$ cat config.mk
export PLATFORM = asap7
export DESIGN_NAME = multicycle_ctrl
export DESIGN_NICKNAME = d
export VERILOG_FILES = /design/src/rtl/multicycle_ctrl_pkg.sv /design/src/rtl/multicycle_ctrl_class_decode.sv /design/src/rtl/multicycle_ctrl.sv
export SDC_FILE = /design/constraint.sdc
export NUM_CORES = 1
export LEC_CHECK = 0
export ABC_AREA = 1
export ABC_CLOCK_PERIOD_IN_PS = 515
export BUFFER_PORTS_ARGS = -buffer_cell BUFx4_ASAP7_75t_R
export CAP_MARGIN = 20
export CORE_MARGIN = 1
export CORE_UTILIZATION = 60
export CORNER = BC
export CTS_CLUSTER_SIZE = 28
export DETAILED_ROUTE_END_ITERATION = 10
export PLACE_DENSITY = 0.91
export SYNTH_ARGS = -nofsm -noshare
export SYNTH_HDL_FRONTEND = slang
export SYNTH_SLANG_ARGS = --single-unit
$ cat constraint.sdc
# times in ps, capacitances in fF
create_clock -name clk -period 515 [get_ports clk]
set_input_delay 103 -clock clk [delete_from_list [all_inputs] [get_ports clk]]
set_output_delay 103 -clock clk [all_outputs]
set_load 1 [all_outputs]
$ cat src/rtl/multicycle_ctrl_pkg.sv
// Shared constants and types for the multi-cycle MIPS-subset sequencer.
package multicycle_ctrl_pkg;

  localparam int unsigned OP_W     = 6;
  localparam int unsigned FN_W     = 6;
  localparam int unsigned ALU_OP_W = 4;

  localparam logic [OP_W-1:0] OP_RTYPE = 6'h00;
  localparam logic [OP_W-1:0] OP_ADDI  = 6'h08;
  localparam logic [OP_W-1:0] OP_LW    = 6'h23;
  localparam logic [OP_W-1:0] OP_SW    = 6'h2B;

  localparam logic [FN_W-1:0] F_ADD  = 6'h20;
  localparam logic [FN_W-1:0] F_ADDU = 6'h21;
  localparam logic [FN_W-1:0] F_SUB  = 6'h22;
  localparam logic [FN_W-1:0] F_AND  = 6'h24;

  localparam logic [ALU_OP_W-1:0] ALU_ADD = 4'b0000;
  localparam logic [ALU_OP_W-1:0] ALU_SUB = 4'b0001;
  localparam logic [ALU_OP_W-1:0] ALU_AND = 4'b0010;

  typedef enum logic [3:0] {
    IDLE, FETCH, DECODE, EXECUTE, MEM_RD, MEM_WR, WB_ALU, WB_MEM, HALT
  } state_e;

  typedef enum logic [2:0] {
    CL_NONE, CL_RTYPE, CL_ADDI, CL_LW, CL_SW
  } iclass_e;

endpackage

$ cat src/rtl/multicycle_ctrl_class_decode.sv
// Combinational opcode/funct classifier: instruction class, ALU op and legality.
module ctrl_class_decode
  import multicycle_ctrl_pkg::*;
(
  input  logic [OP_W-1:0]     opcode,
  input  logic [FN_W-1:0]     funct,
  output iclass_e             iclass_c,
  output logic [ALU_OP_W-1:0] alu_op_c,
  output logic                legal_c
);

  always_comb begin
    iclass_c = CL_NONE;
    alu_op_c = ALU_ADD;
    legal_c  = 1'b0;
    case (opcode)
      OP_RTYPE: begin
        case (funct)
          F_ADD, F_ADDU: begin iclass_c = CL_RTYPE; alu_op_c = ALU_ADD; legal_c = 1'b1; end
          F_SUB:         begin iclass_c = CL_RTYPE; alu_op_c = ALU_SUB; legal_c = 1'b1; end
          F_AND:         begin iclass_c = CL_RTYPE; alu_op_c = ALU_AND; legal_c = 1'b1; end
          default:       ;
        endcase
      end
      OP_ADDI: begin iclass_c = CL_ADDI; legal_c = 1'b1; end
      OP_LW:   begin iclass_c = CL_LW;   legal_c = 1'b1; end
      OP_SW:   begin iclass_c = CL_SW;   legal_c = 1'b1; end
      default: ;
    endcase
  end

endmodule

$ cat src/rtl/multicycle_ctrl.sv
// Multi-cycle sequencer: steps instructions through fetch/decode/execute/mem/wb
// and arbitrates the shared memory port with a bounded req/ready handshake.
module multicycle_ctrl
  import multicycle_ctrl_pkg::*;
#(
  parameter int unsigned TIMEOUT_CYCLES = 16,
  parameter int unsigned CNT_W          = 32
) (
  input  logic                clk,
  input  logic                rst,
  input  logic                run,
  input  logic [31:0]         instr,
  input  logic                mem_ready,
  output logic                mem_req,
  output logic                mem_we,
  output logic                i_or_d,
  output logic                ir_load,
  output logic                pc_en,
  output logic                reg_write,
  output logic                reg_dst,
  output logic                alu_src_imm,
  output logic [ALU_OP_W-1:0] alu_op,
  output logic                mem_to_reg,
  output logic                busy,
  output logic                illegal,
  output logic                bus_err,
  output logic [CNT_W-1:0]    retired
);

  localparam int unsigned TO_W = $clog2(TIMEOUT_CYCLES + 1);

  state_e              state;
  state_e              nxt;
  iclass_e             cls;
  logic [TO_W-1:0]     tcnt;

  iclass_e             iclass_c;
  logic [ALU_OP_W-1:0] alu_op_c;
  logic                legal_c;
  logic                mem_state_c;
  logic                timeout_c;
  logic                retire_c;
  logic                unused_instr_bits;

  ctrl_class_decode u_dec (
    .opcode   (instr[31:26]),
    .funct    (instr[5:0]),
    .iclass_c (iclass_c),
    .alu_op_c (alu_op_c),
    .legal_c  (legal_c)
  );

  // Register/immediate fields are consumed by the datapath, not by the sequencer.
  assign unused_instr_bits = ^instr[25:6];

  assign mem_state_c = (state == FETCH) || (state == MEM_RD) || (state == MEM_WR);
  assign timeout_c   = mem_state_c && !mem_ready && (tcnt == TO_W'(TIMEOUT_CYCLES - 1));
  assign retire_c    = (state == WB_ALU) || (state == WB_MEM) || ((state == MEM_WR) && mem_ready);

  // IR/PC updates coincide with the fetch handshake completing.
  assign ir_load = (state == FETCH) && mem_ready;
  assign pc_en   = (state == FETCH) && mem_ready;

  always_comb begin
    nxt = state;
    case (state)
      IDLE:    if (run) nxt = FETCH;
      FETCH:   if (mem_ready) nxt = DECODE;
               else if (timeout_c) nxt = HALT;
      DECODE:  nxt = legal_c ? EXECUTE : IDLE;
      EXECUTE: begin
        case (cls)
          CL_LW:   nxt = MEM_RD;
          CL_SW:   nxt = MEM_WR;
          default: nxt = WB_ALU;
        endcase
      end
      MEM_RD:  if (mem_ready) nxt = WB_MEM;
               else if (timeout_c) nxt = HALT;
      MEM_WR:  if (mem_ready) nxt = IDLE;
               else if (timeout_c) nxt = HALT;
      WB_ALU:  nxt = IDLE;
      WB_MEM:  nxt = IDLE;
      HALT:    nxt = HALT;
      default: nxt = IDLE;
    endcase
  end

  // Outputs are registered from the next state so they line up with the state they describe.
  always_ff @(posedge clk or posedge rst) begin
    if (rst) begin
      state       <= IDLE;
      cls         <= CL_NONE;
      tcnt        <= '0;
      mem_req     <= 1'b0;
      mem_we      <= 1'b0;
      i_or_d      <= 1'b0;
      reg_write   <= 1'b0;
      mem_to_reg  <= 1'b0;
      busy        <= 1'b0;
      alu_op      <= ALU_ADD;
      alu_src_imm <= 1'b0;
      reg_dst     <= 1'b0;
      illegal     <= 1'b0;
      bus_err     <= 1'b0;
      retired     <= '0;
    end else begin
      state      <= nxt;
      tcnt       <= (mem_state_c && !mem_ready && (nxt == state)) ? tcnt + TO_W'(1) : '0;
      mem_req    <= (nxt == FETCH) || (nxt == MEM_RD) || (nxt == MEM_WR);
      mem_we     <= (nxt == MEM_WR);
      i_or_d     <= (nxt == MEM_RD) || (nxt == MEM_WR);
      reg_write  <= (nxt == WB_ALU) || (nxt == WB_MEM);
      mem_to_reg <= (nxt == WB_MEM);
      busy       <= (nxt != IDLE) && (nxt != HALT);

      // Datapath selects latch at decode and hold until the instruction ends.
      if ((state == DECODE) && legal_c) begin
        cls         <= iclass_c;
        alu_op      <= alu_op_c;
        alu_src_imm <= (iclass_c != CL_RTYPE);
        reg_dst     <= (iclass_c == CL_RTYPE);
      end else if (nxt == IDLE) begin
        cls         <= CL_NONE;
        alu_op      <= ALU_ADD;
        alu_src_imm <= 1'b0;
        reg_dst     <= 1'b0;
      end

      if ((state == DECODE) && !legal_c) illegal <= 1'b1;
      if (timeout_c) bus_err <= 1'b1;
      if (retire_c) retired <= retired + CNT_W'(1);
    end
  end

endmodule

Word level (Yosys, flattened, before mapping) --
Cells that the tools add are included.
Storage, ports and cells: bits in registers 58, latch bits 0, bits in writable memories 0, memory bits (read-only) 0, output and inout bits 48, memories 0
Operators by class: $add $sub $neg 2, $mul 0, div/mod/pow operators 0, $lt $le $gt $ge 0, eq/ne operators 27, shift-type cells 0, multiplexer cells 22, bitwise operators 0, reduce and logical (&&, ||, !) cells 25
Operators with widths (number):
- $eq A6 B6 Y1 const B | 6
- $add A32 B1 Y32 const B | 1
- $eq A4 B3 Y1 const B | 8
- $mux W4 | 8
- $pmux W4 S7 | 1
- $pmux W3 S4 | 1
- $eq A4 B1 Y1 const B | 2
- $eq A4 B2 Y1 const B | 2
- $logic_and A1 B1 Y1 | 8
- $logic_not A4 Y1 | 2
- $logic_or A1 B1 Y1 | 8
- $pmux W2 S2 | 2
- $eq A6 B4 Y1 const B | 1
- $logic_not A6 Y1 | 1
- $mux W3 | 2
- $add A5 B1 Y5 const B | 1
- $eq A5 B4 Y1 const B | 1
- $mux W1 | 5
- $mux W5 | 1
- $eq A4 B4 Y1 | 1
- $eq A4 B4 Y1 const B | 1
- $ne A4 B4 Y1 const B | 1
- $reduce_bool A4 Y1 | 1
- $reduce_or A4 Y1 | 1
- other kinds (9) | 10

Logic depth before layout (Yosys ltp) --
Gate-level depths: netlist of run 1.
word-level depth 11, mapped depth 11

Modules after synthesis --
A second synthesis of run 1 with hierarchy kept.
Second synthesis, totals: cell total of the unflattened synthesis 402, area total of the unflattened synthesis 54.456 sq um
By module, submodules not included:
- multicycle_ctrl | instances 1, cells each 365, area each 50.578 sq um, sequential area each 21.987 sq um
- ctrl_class_decode | instances 1, cells each 37, area each 3.878 sq um, sequential area each 0.000 sq um

Worst setup path before layout of run 1 --
No wires, ideal clock.
path kind input -> output, start point in mem_ready, end point out pc_en, data arrival time 149.8 ps, data required time 412.0 ps, setup slack 262.2 ps, cell stages on the path 2, buffers on the path 1, cells stage by stage AND5x1 -> BUFx2
Between the ends: cells in the longest elaborated chain, start to end 1
RTL lines:
- start: declaration | line multicycle_ctrl.sv:13 | input logic mem_ready,
- $logic_and A1 B1 Y1 | line multicycle_ctrl.sv:62 | assign pc_en = (state == FETCH) && mem_ready;
- end: declaration | line multicycle_ctrl.sv:18 | output logic pc_en,
Every way passes these cells.

Worst setup path in the final report of run 1 --
start point reg state[3], end point reg retired[13]
Between the ends: cells in the longest elaborated chain, start to end 3
RTL lines:
- start: declaration | line multicycle_ctrl.sv:32 | state_e state;
- start signal: assignment | line multicycle_ctrl.sv:108 | state <= nxt;
- $eq A4 B3 Y1 | line multicycle_ctrl.sv:58 | assign retire_c = (state == WB_ALU) || (state == WB_MEM) || ((state == MEM_WR) && mem_ready);
- $logic_or A1 B1 Y1 / $logic_and A1 B1 Y1 (equally long branches) | line multicycle_ctrl.sv:58
- $logic_or A1 B1 Y1 (*) | line multicycle_ctrl.sv:58
- end signal: assignment | line multicycle_ctrl.sv:132 | if (retire_c) retired <= retired + CNT_W'(1);
- end: declaration | line multicycle_ctrl.sv:27 | output logic [CNT_W-1:0] retired
Every way passes the cells marked *; elsewhere a longest branch is shown, timed or not. A chain may end at the register's enable or synchronous reset.

==> flow_summary.html, run 1 <==
<table>
<tr><th>Metric</th><th>Value</th></tr>
<tr><th colspan="2">Status</th></tr>
<tr><td>Outcome</td><td>finished, final reports clean</td></tr>
<tr><th colspan="2">Worst setup path</th></tr>
<tr><td>Kind of capture point of the worst setup path</td><td>flop</td></tr>
<tr><td>Kind of critical path</td><td>reg -&gt; reg</td></tr>
<tr><td>Type of element launching the critical path</td><td>flop</td></tr>
<tr><td>Data arrival time of the critical path</td><td>between 300 and 400 ps</td></tr>
<tr><td>Required @ worst endpoint</td><td>~550 ps</td></tr>
<tr><td>CP Max Fanout</td><td>11</td></tr>
<tr><th colspan="2">Power</th></tr>
<tr><td>Cell area power density</td><td>7466 mW/mm²</td></tr>
<tr><td>Clock power frac</td><td>22.0%</td></tr>
<tr><td>Internal</td><td>0.0002729 W</td></tr>
<tr><td>Share of power burned in registers</td><td>between 30% and 40%</td></tr>
<tr><td>Sw Share</td><td>about two fifths</td></tr>
<tr><td>Maximum VDD drop</td><td>approximately 2.8 mV</td></tr>
<tr><td>Combinational fraction of design power</td><td>between 40% and 50%</td></tr>
<tr><td>Post-route total power</td><td>0.0004461 W</td></tr>
<tr><td>Net switching component of the power</td><td>around 0.00017 W</td></tr>
<tr><td>Leakage power of the design</td><td>approximately 32 nW</td></tr>
<tr><th colspan="2">Routing</th></tr>
<tr><td>Number of antenna-violating nets in the routed design</td><td>0</td></tr>
<tr><td>DR iter-0 viols</td><td>between 80 and 90</td></tr>
<tr><td>Via count of the routed design</td><td>roughly 3.1k</td></tr>
<tr><td>TritonRoute pass-1 iters</td><td>4</td></tr>
<tr><td>Routed length per placed instance</td><td>around 1.5 µm</td></tr>
<tr><td>Number of remaining DRC errors</td><td>0</td></tr>
<tr><td>Routed wire length</td><td>around 780 µm</td></tr>
<tr><td>Vias per std cell</td><td>5.879</td></tr>
<tr><th colspan="2">Floorplanning</th></tr>
<tr><td>Die extent in x</td><td>11.01 µm</td></tr>
<tr><td>Initial core utilization</td><td>between 60% and 70%</td></tr>
<tr><td>Core ar.</td><td>approximately 80 µm²</td></tr>
<tr><td>Area of the die</td><td>121.2 µm²</td></tr>
<tr><td>Height of the chip</td><td>11.01 µm</td></tr>
<tr><td>Number of placed I/O pins</td><td>84</td></tr>
<tr><td>Count of standard-cell rows</td><td>33</td></tr>
<tr><th colspan="2">Clock network</th></tr>
<tr><td>Clock slew at reported path FFs</td><td>35 ps</td></tr>
<tr><td>Number of H-tree levels</td><td>2</td></tr>
<tr><td>Clock root buffer</td><td>BUFx2_ASAP7_75t_R</td></tr>
<tr><td>CTS Buf Count</td><td>5</td></tr>
<tr><td>Cts hold-fix bufs</td><td>0</td></tr>
<tr><td>CTS sink count</td><td>between 50 and 60</td></tr>
<tr><td>Number of setup buffers added after CTS</td><td>0</td></tr>
<tr><td>TritonCTS clock tree</td><td>built</td></tr>
<tr><td>Clock buffer depth</td><td>2</td></tr>
<tr><td>Clock insertion delay at the later pin of the skew report</td><td>approximately 43 ps</td></tr>
<tr><td>Cells resized by post-CTS repair</td><td>0</td></tr>
<tr><th colspan="2">Yosys</th></tr>
<tr><td>Portion of synthesized cell area occupied by the leading cell type</td><td>43.58%</td></tr>
<tr><td>Most used standard cells in the synthesized netlist</td><td>INVx1_ASAP7_75t_R, DFFASRHQNx1_ASAP7_75t_R, NOR2x1_ASAP7_75t_R</td></tr>
<tr><td>Library cell with the largest summed area after synthesis</td><td>DFFASRHQNx1_ASAP7_75t_R</td></tr>
<tr><td>XOR/XNOR Fraction of Synth Area</td><td>approximately 7.6%</td></tr>
<tr><td>Basic-gate share of the synthesized area counting and, or, nand and nor cells</td><td>approximately a third</td></tr>
<tr><td>Number of warnings issued by yosys</td><td>1</td></tr>
<tr><td>Top FF cell, synth</td><td>DFFASRHQNx1_ASAP7_75t_R</td></tr>
<tr><td>Top post-synthesis cells by area</td><td>DFFASRHQNx1_ASAP7_75t_R, XOR2x2_ASAP7_75t_R, NOR2x1_ASAP7_75t_R</td></tr>
<tr><td>Top-count cell post-synth</td><td>INVx1_ASAP7_75t_R</td></tr>
<tr><td>Async S/R FF share, synth</td><td>between 90% and 100%</td></tr>
<tr><td>Syn Std Cell Area</td><td>between 40 and 50 µm²</td></tr>
<tr><td>Post-synthesis compound-gate area fraction</td><td>approximately 8%</td></tr>
<tr><td>Count of cell types in the netlist</td><td>34</td></tr>
<tr><td>Avg Synthesized Cell Area</td><td>around 0.14 µm²</td></tr>
<tr><td>Sequential fraction of the synthesis area</td><td>43.58%</td></tr>
<tr><td>Adder-cell share of the synthesized area</td><td>0%</td></tr>
<tr><td>Number of synthesized register bits</td><td>56</td></tr>
<tr><td>Synthesized instance count</td><td>349</td></tr>
<tr><td>Largest family of logic cells by synthesized area</td><td>simple AND/OR/NAND/NOR gates</td></tr>
<tr><th colspan="2">Placed design</th></tr>
<tr><td>Buffers on Ports</td><td>61</td></tr>
<tr><td>Instance area at placement</td><td>around 59 µm²</td></tr>
<tr><td>Worst Setup Slack post-DPL</td><td>around 200 ps</td></tr>
<tr><td>Final weighted congestion in routability-driven placement</td><td>a little under 0.6</td></tr>
<tr><td>Half-perimeter wire length of the detailed placement result</td><td>643.9 µm</td></tr>
<tr><th colspan="2">STA</th></tr>
<tr><td>Actual transition at the worst max-transition pin</td><td>about 200 ps</td></tr>
<tr><td>Maximum operating frequency</td><td>3.559 GHz</td></tr>
<tr><td>Worst slew margin relative to its limit</td><td>a little under two fifths</td></tr>
<tr><td>Crit share post-route</td><td>a little over half</td></tr>
<tr><td>Final setup slack of the worst path</td><td>between 200 and 250 ps</td></tr>
<tr><td>Unrepaired setup endpoints after global routing</td><td>no</td></tr>
<tr><td>Minimum clock period after layout</td><td>around 280 ps</td></tr>
<tr><td>Summed negative setup slack over all endpoints</td><td>0 ps</td></tr>
<tr><td>Final setup viols</td><td>0</td></tr>
<tr><td>Hold Fails Final Rpt</td><td>0</td></tr>
<tr><td>Final count of pins violating max slew</td><td>0</td></tr>
<tr><td>Largest clock skew in the final design</td><td>4.659 ps</td></tr>
<tr><th colspan="2">Global routing</th></tr>
<tr><td>Global-route wire length before repair</td><td>1.357 mm</td></tr>
<tr><td>Grt ovf</td><td>0</td></tr>
<tr><td>Number of global-route vias before repair</td><td>3162</td></tr>
<tr><td>Largest net degree at the start of global routing</td><td>34</td></tr>
<tr><td>Aggregate global-route resource usage</td><td>under 10%</td></tr>
<tr><th colspan="2">Cells and area</th></tr>
<tr><td>Number of flip-flops under the largest register name</td><td>32</td></tr>
<tr><td>Regs by FF count</td><td>retired x32, tcnt x5, state x4</td></tr>
<tr><td>Nets</td><td>around 500</td></tr>
<tr><td>Ant. Diodes</td><td>0</td></tr>
<tr><td>Final Instance Area</td><td>59.75 µm²</td></tr>
<tr><td>Register containing the most flip-flops in the final layout</td><td>retired</td></tr>
<tr><td>Layout overhead on the synthesized area</td><td>22.66%</td></tr>
<tr><td>Fraction of final layout cells with drive strength greater than 1</td><td>27.51%</td></tr>
<tr><th colspan="2">Hold path</th></tr>
<tr><td>Path class of the lowest-slack min-delay path</td><td>reg -&gt; reg</td></tr>
<tr><th colspan="2">Run</th></tr>
<tr><td>Max-cap violation count</td><td>0</td></tr>
</table>
-- power by group through the flow --
stage	Sequential (W)	Combinational (W)	Clock (W)
2_1_floorplan	0.000167	0.000142	0
3_3_place_gp	0.000170	0.000179	0
3_5_place_dp	0.000171	0.000181	0
4_1_cts	0.000167	0.000182	0.0000992
5_1_grt	0.000169	0.000190	0.000104
6_report	0.000167	0.000181	0.0000984
-- per-stage QoR --
stage               instances  util [%]  hold WS [ps]
floorplan                 405         -         35.93
global placement          527     73.55         37.02
detailed placement        527     73.55         37.93
CTS                       535     74.81         37.74
global route              535     74.81         38.38
finish                    535     74.81         37.77
-- routing by layer --
layer | wire, µm | track usage, % | vias up
M1 | - | - | 1245
M4 | 82 | 2.908 | 40
M2 | 251 | 17.51 | 1665
M5 | 26 | 2.198 | 0
M6 | 0 | 0 | 0
M3 | 418 | 18.00 | 195
M7 | 0 | 0 | -
-- final timing paths --
check,cells past startpoint,slack [ps],endpoint,startpoint
max in group asynchronous,3,314,retired[22],rst
min reg2reg,1,38,bus_err,bus_err
max reg2reg,7,234,retired[13],state[3]
min in group asynchronous,2,111,tcnt[0],rst
max,7,234,retired[13],state[3]
min,1,38,bus_err,bus_err
-- cell usage in the layout (no fill, tap or decap), types with 2 or more instances in the layout --
master | netlist | final
AND2x2_ASAP7_75t_R | 10 | 10
AND3x1_ASAP7_75t_R | 15 | 15
AND4x1_ASAP7_75t_R | 2 | 2
AO21x1_ASAP7_75t_R | 6 | 6
AOI21x1_ASAP7_75t_R | 8 | 8
BUFx12_ASAP7_75t_R | 0 | 2
BUFx2_ASAP7_75t_R | 3 | 5
BUFx4_ASAP7_75t_R | 0 | 61
DFFASRHQNx1_ASAP7_75t_R | 56 | 56
INVx1_ASAP7_75t_R | 69 | 69
INVx2_ASAP7_75t_R | 5 | 5
NAND2x1_ASAP7_75t_R | 37 | 37
NAND2x2_ASAP7_75t_R | 3 | 3
NAND3x1_ASAP7_75t_R | 13 | 13
NOR2x1_ASAP7_75t_R | 40 | 40
NOR2x2_ASAP7_75t_R | 7 | 7
NOR3x1_ASAP7_75t_R | 4 | 4
OA21x2_ASAP7_75t_R | 3 | 3
OAI21x1_ASAP7_75t_R | 15 | 15
OR2x2_ASAP7_75t_R | 3 | 3
OR4x1_ASAP7_75t_R | 12 | 12
TIEHIx1_ASAP7_75t_R | 1 | 56
TIELOx1_ASAP7_75t_R | 1 | 2
XOR2x2_ASAP7_75t_R | 22 | 22
-- cells by family (layout without fill, tap and decap cells) --
group | after synthesis | count (layout)
AO/OA/AOI/OAI | 35 | 35
other | 2 | 58
buffers and inverters | 82 | 146
flip-flops | 56 | 56
AND/OR/NAND/NOR | 151 | 151
XOR/XNOR | 23 | 23
-- final cells by class --
class	count	area (µm²)
multi-input combinational	209	23.27
timing repair buffer	62	6.313
sequential	56	21.23
inverter	76	3.470
clock buffer	8	1.006
tap	66	1.925
fill	405	20.12
tie	58	2.537
-- worst max-delay path, cell delays in order, from the launching register on --
cell,delay (ps)
DFFASRHQNx1_ASAP7_75t_R,73
INVx4_ASAP7_75t_R,14
NOR2x2_ASAP7_75t_R,12
NAND2x1_ASAP7_75t_R,51
INVx1_ASAP7_75t_R,41
AND3x1_ASAP7_75t_R,29
AND2x2_ASAP7_75t_R,22
XOR2x2_ASAP7_75t_R,24
(Power assumes the default switching activity.)
==> run 2: changes to the inputs <==
--- a/config.mk
+++ b/config.mk
@@ -6,15 +6,15 @@
 export NUM_CORES = 1
 export LEC_CHECK = 0
 export ABC_AREA = 1
-export ABC_CLOCK_PERIOD_IN_PS = 515
+export ABC_CLOCK_PERIOD_IN_PS = 270
 export BUFFER_PORTS_ARGS = -buffer_cell BUFx4_ASAP7_75t_R
 export CAP_MARGIN = 20
 export CORE_MARGIN = 1
-export CORE_UTILIZATION = 60
+export CORE_UTILIZATION = 55
 export CORNER = BC
 export CTS_CLUSTER_SIZE = 28
 export DETAILED_ROUTE_END_ITERATION = 10
-export PLACE_DENSITY = 0.91
+export PLACE_DENSITY = 0.84
 export SYNTH_ARGS = -nofsm -noshare
 export SYNTH_HDL_FRONTEND = slang
 export SYNTH_SLANG_ARGS = --single-unit
==> constraint.sdc (replaced) <==
# times in ps, capacitances in fF
create_clock -name clk -period 270 [get_ports clk]
set_input_delay 54 -clock clk [delete_from_list [all_inputs] [get_ports clk]]
set_output_delay 54 -clock clk [all_outputs]
set_load 1 [all_outputs]
==> flow_summary.html, run 2 (synthesis results as in run 1) <==
<table>
<tr><th>Metric</th><th>Value</th></tr>
<tr><th colspan="2">Floorplanning</th></tr>
<tr><td>Count of standard-cell rows</td><td>34 (+3.0%)</td></tr>
<tr><td>Number of placed I/O pins</td><td>84 (unchanged)</td></tr>
<tr><td>Die extent in x</td><td>11.41 µm (+3.6%)</td></tr>
<tr><td>Core ar.</td><td>85.76 µm² (+7.4%)</td></tr>
<tr><td>Height of the chip</td><td>11.41 µm (+3.6%)</td></tr>
<tr><td>Area of the die</td><td>130.2 µm² (+7.4%)</td></tr>
<tr><td>Initial core utilization</td><td>56.80% (-4.2 points)</td></tr>
<tr><th colspan="2">Cells and area</th></tr>
<tr><td>Number of flip-flops under the largest register name</td><td>32 (unchanged)</td></tr>
<tr><td>Fin util</td><td>69.91% (-4.9 points)</td></tr>
<tr><td>FF+latch area</td><td>21.23 µm² (unchanged)</td></tr>
<tr><td>Ant. Diodes</td><td>0 (unchanged)</td></tr>
<tr><td>Register containing the most flip-flops in the final layout</td><td>retired</td></tr>
<tr><td>Area of the multi-input gates</td><td>23.27 µm² (unchanged)</td></tr>
<tr><td>Layout overhead on the synthesized area</td><td>23.08%</td></tr>
<tr><td>Most frequent cells in the layout</td><td>INVx1_ASAP7_75t_R, BUFx4_ASAP7_75t_R, DFFASRHQNx1_ASAP7_75t_R, TIEHIx1_ASAP7_75t_R, NOR2x1_ASAP7_75t_R</td></tr>
<tr><td>Most common cell after layout, fill and taps aside</td><td>INVx1_ASAP7_75t_R</td></tr>
<tr><td>Fraction of final layout cells with drive strength greater than 1</td><td>27.66% (+0.15 points)</td></tr>
<tr><td>Regs by FF count</td><td>retired x32, tcnt x5, state x4</td></tr>
<tr><td>Fill cells</td><td>458 (+13%)</td></tr>
<tr><td>Nets</td><td>505 (+0.20%)</td></tr>
<tr><th colspan="2">Placed design</th></tr>
<tr><td>Buffers on Ports</td><td>61 (unchanged)</td></tr>
<tr><td>Half-perimeter wire length of the detailed placement result</td><td>609.2 µm (-5.4%)</td></tr>
<tr><td>Final weighted congestion in routability-driven placement</td><td>0.5530 (-6.1%)</td></tr>
<tr><th colspan="2">Clock network</th></tr>
<tr><td>Clock insertion delay at the later pin of the skew report</td><td>43 ps (about the same)</td></tr>
<tr><td>TritonCTS clock tree</td><td>built</td></tr>
<tr><td>Clock slew at reported path FFs</td><td>35 ps (about the same)</td></tr>
<tr><td>CTS Buf Count</td><td>5 (unchanged)</td></tr>
<tr><td>Clock root buffer</td><td>BUFx2_ASAP7_75t_R</td></tr>
<tr><td>Number of H-tree levels</td><td>2 (unchanged)</td></tr>
<tr><td>CTS sink count</td><td>56 (unchanged)</td></tr>
<tr><td>Number of setup buffers added after CTS</td><td>0 (unchanged)</td></tr>
<tr><td>Cells resized by post-CTS repair</td><td>0 (unchanged)</td></tr>
<tr><td>Cts hold-fix bufs</td><td>0 (unchanged)</td></tr>
<tr><td>Clock buffer depth</td><td>2 (unchanged)</td></tr>
<tr><th colspan="2">Power</th></tr>
<tr><td>Post-route total power</td><td>0.0008522 W (+91%)</td></tr>
<tr><td>Maximum VDD drop</td><td>4.533 mV (+64%)</td></tr>
<tr><td>Leakage power of the design</td><td>32.43 nW (+0.63%)</td></tr>
<tr><td>Cell area power density</td><td>14210 mW/mm² (+90%)</td></tr>
<tr><th colspan="2">Routing</th></tr>
<tr><td>Number of remaining DRC errors</td><td>0 (unchanged)</td></tr>
<tr><td>Via count of the routed design</td><td>3145 (unchanged)</td></tr>
<tr><td>Routed wire length</td><td>754 µm (-3.1%)</td></tr>
<tr><td>Number of antenna-violating nets in the routed design</td><td>0 (unchanged)</td></tr>
<tr><td>Routed length per placed instance</td><td>1.401 µm (-3.6%)</td></tr>
<tr><td>Vias per std cell</td><td>5.846 (-0.56%)</td></tr>
<tr><td>DR iter-0 viols</td><td>57 (-34%)</td></tr>
<tr><td>TritonRoute pass-1 iters</td><td>3 (-1)</td></tr>
<tr><th colspan="2">STA</th></tr>
<tr><td>Actual transition at the worst max-transition pin</td><td>108.3 ps (-90.15 ps)</td></tr>
<tr><td>Crit share post-route</td><td>87.45% (+33 points)</td></tr>
<tr><td>Maximum operating frequency</td><td>4.235 GHz (+19%)</td></tr>
<tr><td>Largest clock skew in the final design</td><td>5.275 ps (+0.6165 ps)</td></tr>
<tr><td>Hold Fails Final Rpt</td><td>0 (unchanged)</td></tr>
<tr><td>Worst hold-check slack</td><td>28.15 ps (-9.614 ps)</td></tr>
<tr><td>Summed negative setup slack over all endpoints</td><td>0 ps (unchanged)</td></tr>
<tr><td>Minimum clock period after layout</td><td>236.1 ps (-44.81 ps)</td></tr>
<tr><td>Final setup viols</td><td>0 (unchanged)</td></tr>
<tr><td>Worst slew margin relative to its limit</td><td>66.14% (+28 points)</td></tr>
<tr><td>Final count of pins violating max slew</td><td>0 (unchanged)</td></tr>
<tr><td>Unrepaired setup endpoints after global routing</td><td>no</td></tr>
<tr><th colspan="2">Worst setup path</th></tr>
<tr><td>Kind of capture point of the worst setup path</td><td>flop</td></tr>
<tr><td>Depth of the worst register-to-register path</td><td>9 (+2)</td></tr>
<tr><td>Launch point of the worst path</td><td>state[3]</td></tr>
<tr><td>Type of element launching the critical path</td><td>flop</td></tr>
<tr><td>Kind of critical path</td><td>reg -&gt; reg</td></tr>
<tr><td>Data arrival time of the critical path</td><td>266 ps (-46 ps)</td></tr>
<tr><td>Launching point of the worst reg2reg path</td><td>state[3]</td></tr>
<tr><td>Required @ worst endpoint</td><td>300 ps (-246 ps)</td></tr>
<tr><td>CP Max Fanout</td><td>10 (-1)</td></tr>
<tr><th colspan="2">Run</th></tr>
<tr><td>Max-cap violation count</td><td>0 (unchanged)</td></tr>
<tr><th colspan="2">Hold path</th></tr>
<tr><td>Path class of the lowest-slack min-delay path</td><td>in -&gt; async</td></tr>
<tr><th colspan="2">Global routing</th></tr>
<tr><td>Largest net degree at the start of global routing</td><td>57 (+68%)</td></tr>
<tr><td>Grt ovf</td><td>0 (unchanged)</td></tr>
<tr><td>Number of global-route vias before repair</td><td>3074 (-2.8%)</td></tr>
<tr><td>Global-route wire length before repair</td><td>1.324 mm (-2.4%)</td></tr>
<tr><td>Aggregate global-route resource usage</td><td>7.409% (-0.94 points)</td></tr>
<tr><th colspan="2">Status</th></tr>
<tr><td>Outcome</td><td>finished, final reports clean</td></tr>
</table>
[run 2: stage by stage]
| stage | area (µm²) | setup WS [ps] | std cells |
|---|---|---|---|
| global placement | 58.95 | 44.00 | 530 |
| finish | 59.95 | 33.87 | 538 |
| global route | 59.95 | 29.02 | 538 |
| detailed placement | 58.95 | 42.45 | 530 |
| floorplan | 51.16 | 68.89 | 405 |
| CTS | 59.95 | 36.30 | 538 |
[run 2: path summary, 6_finish.rpt]
path                          endpoint  slack (ps)
hold / removal             retired[29]          28
hold reg to reg                bus_err          38
max in group asynchronous  retired[15]         200
setup reg to reg           retired[28]          34
setup / recovery           retired[28]          34
min in group clk            mem_to_reg          33
[run 2: per-layer routing]
metal  wire length, µm  vias up  global-route usage, %
M7                   0        -                      0
M6                   0        0                      0
M5                  33        0                  2.550
M4                  59       39                  2.405
M3                 370      137                  14.55
M2                 290     1722                  16.90
M1                   -     1247                      -
[run 2: final cells by class]
cell class,count,share of cell area (%)
clock buffer,8,1.678
inverter,76,5.788
multi-input combinational,209,38.81
sequential,56,35.41
tap,68,3.307
tie,58,4.232
timing repair buffer,63,10.77
[run 2: critical path: stages, from the launching register on]
cell	delay, ps
DFFASRHQNx1_ASAP7_75t_R	73
INVx4_ASAP7_75t_R	14
NOR2x2_ASAP7_75t_R	12
NAND2x1_ASAP7_75t_R	16
BUFx3_ASAP7_75t_R	27
NOR2x1_ASAP7_75t_R	11
INVx1_ASAP7_75t_R	9
NOR3x1_ASAP7_75t_R	19
NAND2x1_ASAP7_75t_R	13
XOR2x2_ASAP7_75t_R	25
[run 2: where the power goes]
group          switching (W)  leakage [nW]  internal (W)
Clock              0.0000958         0.826     0.0000928
Combinational       0.000195          25.5      0.000150
Sequential         0.0000395          6.14      0.000279
==> run 3: changes to the inputs <==
==> constraint.sdc (replaced) <==
# times in ps, capacitances in fF
create_clock -name clk -period 270 [get_ports clk]
set_input_delay 13.5 -clock clk [delete_from_list [all_inputs] [get_ports clk]]
set_output_delay 13.5 -clock clk [all_outputs]
set_load 1 [all_outputs]
==> flow_summary.html, run 3 (synthesis results as in run 1) <==
<table>
<tr><th>Metric</th><th>Value</th></tr>
<tr><th colspan="2">Clock network</th></tr>
<tr><td>Clock root buffer</td><td>BUFx2_ASAP7_75t_R</td></tr>
<tr><td>CTS Buf Count</td><td>5 (unchanged)</td></tr>
<tr><td>Number of setup buffers added after CTS</td><td>0 (unchanged)</td></tr>
<tr><td>Clock buffer depth</td><td>2 (unchanged)</td></tr>
<tr><td>CTS sink count</td><td>56 (unchanged)</td></tr>
<tr><td>Clock slew at reported path FFs</td><td>35 ps (about the same)</td></tr>
<tr><td>Cells resized by post-CTS repair</td><td>0 (unchanged)</td></tr>
<tr><td>Number of H-tree levels</td><td>2 (unchanged)</td></tr>
<tr><td>TritonCTS clock tree</td><td>built</td></tr>
<tr><td>Clock insertion delay at the later pin of the skew report</td><td>44 ps (about the same)</td></tr>
<tr><th colspan="2">Placed design</th></tr>
<tr><td>Final weighted congestion in routability-driven placement</td><td>0.5485 (-0.81%)</td></tr>
<tr><td>Buffers on Ports</td><td>61 (unchanged)</td></tr>
<tr><td>Half-perimeter wire length of the detailed placement result</td><td>624.9 µm (+2.6%)</td></tr>
<tr><td>Worst Setup Slack post-DPL</td><td>40.20 ps (-2.251 ps)</td></tr>
<tr><th colspan="2">Power</th></tr>
<tr><td>Cell area power density</td><td>13490 mW/mm² (-5.1%)</td></tr>
<tr><td>Leakage power of the design</td><td>32.25 nW (-0.54%)</td></tr>
<tr><td>Maximum VDD drop</td><td>4.591 mV (+1.3%)</td></tr>
<tr><th colspan="2">Status</th></tr>
<tr><td>Outcome</td><td>finished, final reports clean</td></tr>
<tr><th colspan="2">STA</th></tr>
<tr><td>Summed negative setup slack over all endpoints</td><td>0 ps (unchanged)</td></tr>
<tr><td>Final count of pins violating max slew</td><td>0 (unchanged)</td></tr>
<tr><td>Minimum clock period after layout</td><td>236.9 ps (+0.7830 ps)</td></tr>
<tr><td>Worst slew margin relative to its limit</td><td>66.19% (about the same)</td></tr>
<tr><td>Crit share post-route</td><td>87.74% (+0.29 points)</td></tr>
<tr><td>Final setup viols</td><td>0 (unchanged)</td></tr>
<tr><td>Largest clock skew in the final design</td><td>5.168 ps (-0.1072 ps)</td></tr>
<tr><td>Maximum operating frequency</td><td>4.221 GHz (-0.33%)</td></tr>
<tr><td>Hold Fails Final Rpt</td><td>0 (unchanged)</td></tr>
<tr><td>Unrepaired setup endpoints after global routing</td><td>no</td></tr>
<tr><td>Actual transition at the worst max-transition pin</td><td>108.2 ps (-0.1550 ps)</td></tr>
<tr><td>Final setup slack of the worst path</td><td>33.09 ps (-0.7830 ps)</td></tr>
<tr><th colspan="2">Routing</th></tr>
<tr><td>DR iter-0 viols</td><td>76 (+33%)</td></tr>
<tr><td>Number of antenna-violating nets in the routed design</td><td>0 (unchanged)</td></tr>
<tr><td>Routed length per placed instance</td><td>1.424 µm (+1.6%)</td></tr>
<tr><td>Vias per std cell</td><td>5.810 (-0.61%)</td></tr>
<tr><td>Number of remaining DRC errors</td><td>0 (unchanged)</td></tr>
<tr><td>Via count of the routed design</td><td>3149 (+0.13%)</td></tr>
<tr><td>TritonRoute pass-1 iters</td><td>3 (unchanged)</td></tr>
<tr><td>Routed wire length</td><td>772 µm (+2.4%)</td></tr>
<tr><th colspan="2">Worst setup path</th></tr>
<tr><td>Required @ worst endpoint</td><td>300 ps (about the same)</td></tr>
<tr><td>Type of element launching the critical path</td><td>flop</td></tr>
<tr><td>Kind of critical path</td><td>reg -&gt; reg</td></tr>
<tr><td>CP peak stage delay</td><td>73 ps (about the same)</td></tr>
<tr><td>Worst-path cell chain</td><td>INVx4 &gt; NOR2x2 &gt; NAND2x1 &gt; BUFx3 &gt; NOR2x1 &gt; INVx1 &gt; NOR3x1 &gt; NAND2x1 &gt; XOR2x2</td></tr>
<tr><td>CP dominant cell by count</td><td>NAND2x1_ASAP7_75t_R</td></tr>
<tr><td>CP Max Fanout</td><td>10 (unchanged)</td></tr>
<tr><td>Kind of capture point of the worst setup path</td><td>flop</td></tr>
<tr><td>Data arrival time of the critical path</td><td>267 ps (about the same)</td></tr>
<tr><td>Slowest library cell on the worst path</td><td>DFFASRHQNx1_ASAP7_75t_R</td></tr>
<tr><th colspan="2">Floorplanning</th></tr>
<tr><td>Area of the die</td><td>130.2 µm² (unchanged)</td></tr>
<tr><td>Core ar.</td><td>85.76 µm² (unchanged)</td></tr>
<tr><td>Number of placed I/O pins</td><td>84 (unchanged)</td></tr>
<tr><td>Die extent in x</td><td>11.41 µm (unchanged)</td></tr>
<tr><td>Initial core utilization</td><td>56.80% (unchanged)</td></tr>
<tr><td>Count of standard-cell rows</td><td>34 (unchanged)</td></tr>
<tr><td>Height of the chip</td><td>11.41 µm (unchanged)</td></tr>
<tr><th colspan="2">Cells and area</th></tr>
<tr><td>Nets</td><td>509 (+0.79%)</td></tr>
<tr><td>Regs by FF count</td><td>retired x32, tcnt x5, state x4</td></tr>
<tr><td>Ant. Diodes</td><td>0 (unchanged)</td></tr>
<tr><td>Number of flip-flops under the largest register name</td><td>32 (unchanged)</td></tr>
<tr><td>Layout overhead on the synthesized area</td><td>23.02% (about the same)</td></tr>
<tr><td>Fraction of final layout cells with drive strength greater than 1</td><td>28.27% (+0.61 points)</td></tr>
<tr><td>Most common cell after layout, fill and taps aside</td><td>INVx1_ASAP7_75t_R</td></tr>
<tr><td>Fill cells</td><td>448 (-2.2%)</td></tr>
<tr><td>Register containing the most flip-flops in the final layout</td><td>retired</td></tr>
<tr><td>Most frequent cells in the layout</td><td>INVx1_ASAP7_75t_R, BUFx4_ASAP7_75t_R, DFFASRHQNx1_ASAP7_75t_R, TIEHIx1_ASAP7_75t_R, NOR2x1_ASAP7_75t_R</td></tr>
<tr><th colspan="2">Global routing</th></tr>
<tr><td>Global-route wire length before repair</td><td>1.354 mm (+2.3%)</td></tr>
<tr><td>Number of global-route vias before repair</td><td>3126 (+1.7%)</td></tr>
<tr><td>Largest net degree at the start of global routing</td><td>57 (unchanged)</td></tr>
<tr><td>Grt ovf</td><td>0 (unchanged)</td></tr>
<tr><td>Aggregate global-route resource usage</td><td>7.621% (+0.21 points)</td></tr>
<tr><th colspan="2">Hold path</th></tr>
<tr><td>Path class of the lowest-slack min-delay path</td><td>in -&gt; async</td></tr>
<tr><th colspan="2">Run</th></tr>
<tr><td>Max-cap violation count</td><td>0 (unchanged)</td></tr>
</table>
-- run 3: worst paths after layout --
kind                       startpoint          end  slack (ps)  depth (start not counted)
max                          state[3]  retired[30]          33                          9
max reg2reg                  state[3]  retired[30]          33                          9
min                               rst  retired[27]         0.6                          4
min reg2reg                   bus_err      bus_err          39                          1
min in group clk            mem_ready   mem_to_reg           4                          4
max in group asynchronous         rst   retired[9]         231                          4
-- run 3: layer usage --
metal	vias to the layer above	global-route usage, %	wire length, µm
M4	39	2.405	68
M5	0	2.705	35
M7	-	0	0
M6	0	0	0
M2	1707	16.77	284
M3	147	15.45	384
M1	1256	-	-
-- run 3: area by class of cell --
class	count	area, µm²	area share, %
Inverter	76	3.470	5.791
Multi-Input combinational cell	209	23.27	38.83
Tie cell	58	2.537	4.234
Timing Repair Buffer	67	6.751	11.27
Sequential cell	56	21.23	35.43
Clock buffer	8	0.6853	1.144
Tap cell	68	1.983	3.309
-- run 3: metrics by stage --
step	hold WS [ps]	util, %	instances	total power (W)	instance area [µm²]
final	0.5916	69.87	542	0.0008084	59.92
after global routing	2.111	69.87	542	0.0008398	59.92
after CTS	4.075	69.87	542	0.0008135	59.92
after detailed placement	38.20	68.74	530	0.0006725	58.95
after global placement	37.95	68.74	530	0.0006674	58.95
after floorplan	19.38	-	405	0.0005903	51.16
-- run 3: timing repair --
| item | 4_1_cts | 5_1_grt |
|---|---|---|
| endpoints found under the hold margin | 44 | 0 |
| hold buffers | 4 | 0 |
| endpoints found under the setup margin | 0 | 0 |
-- run 3: power breakdown --
part	total (W)	switching (W)	leakage (nW)	internal (W)
Combinational	0.000346	0.000195	25.7	0.000151
Sequential	0.000318	0.0000393	6.14	0.000279
Clock	0.000144	0.0000930	0.457	0.0000515
-- run 3: worst max-delay path: cells and delay by family, from the launching register on --
kind	cells	cell delay (ps)
flops	1	73
buf+inv	3	50
xor+xnor	1	25
simple gates	5	71
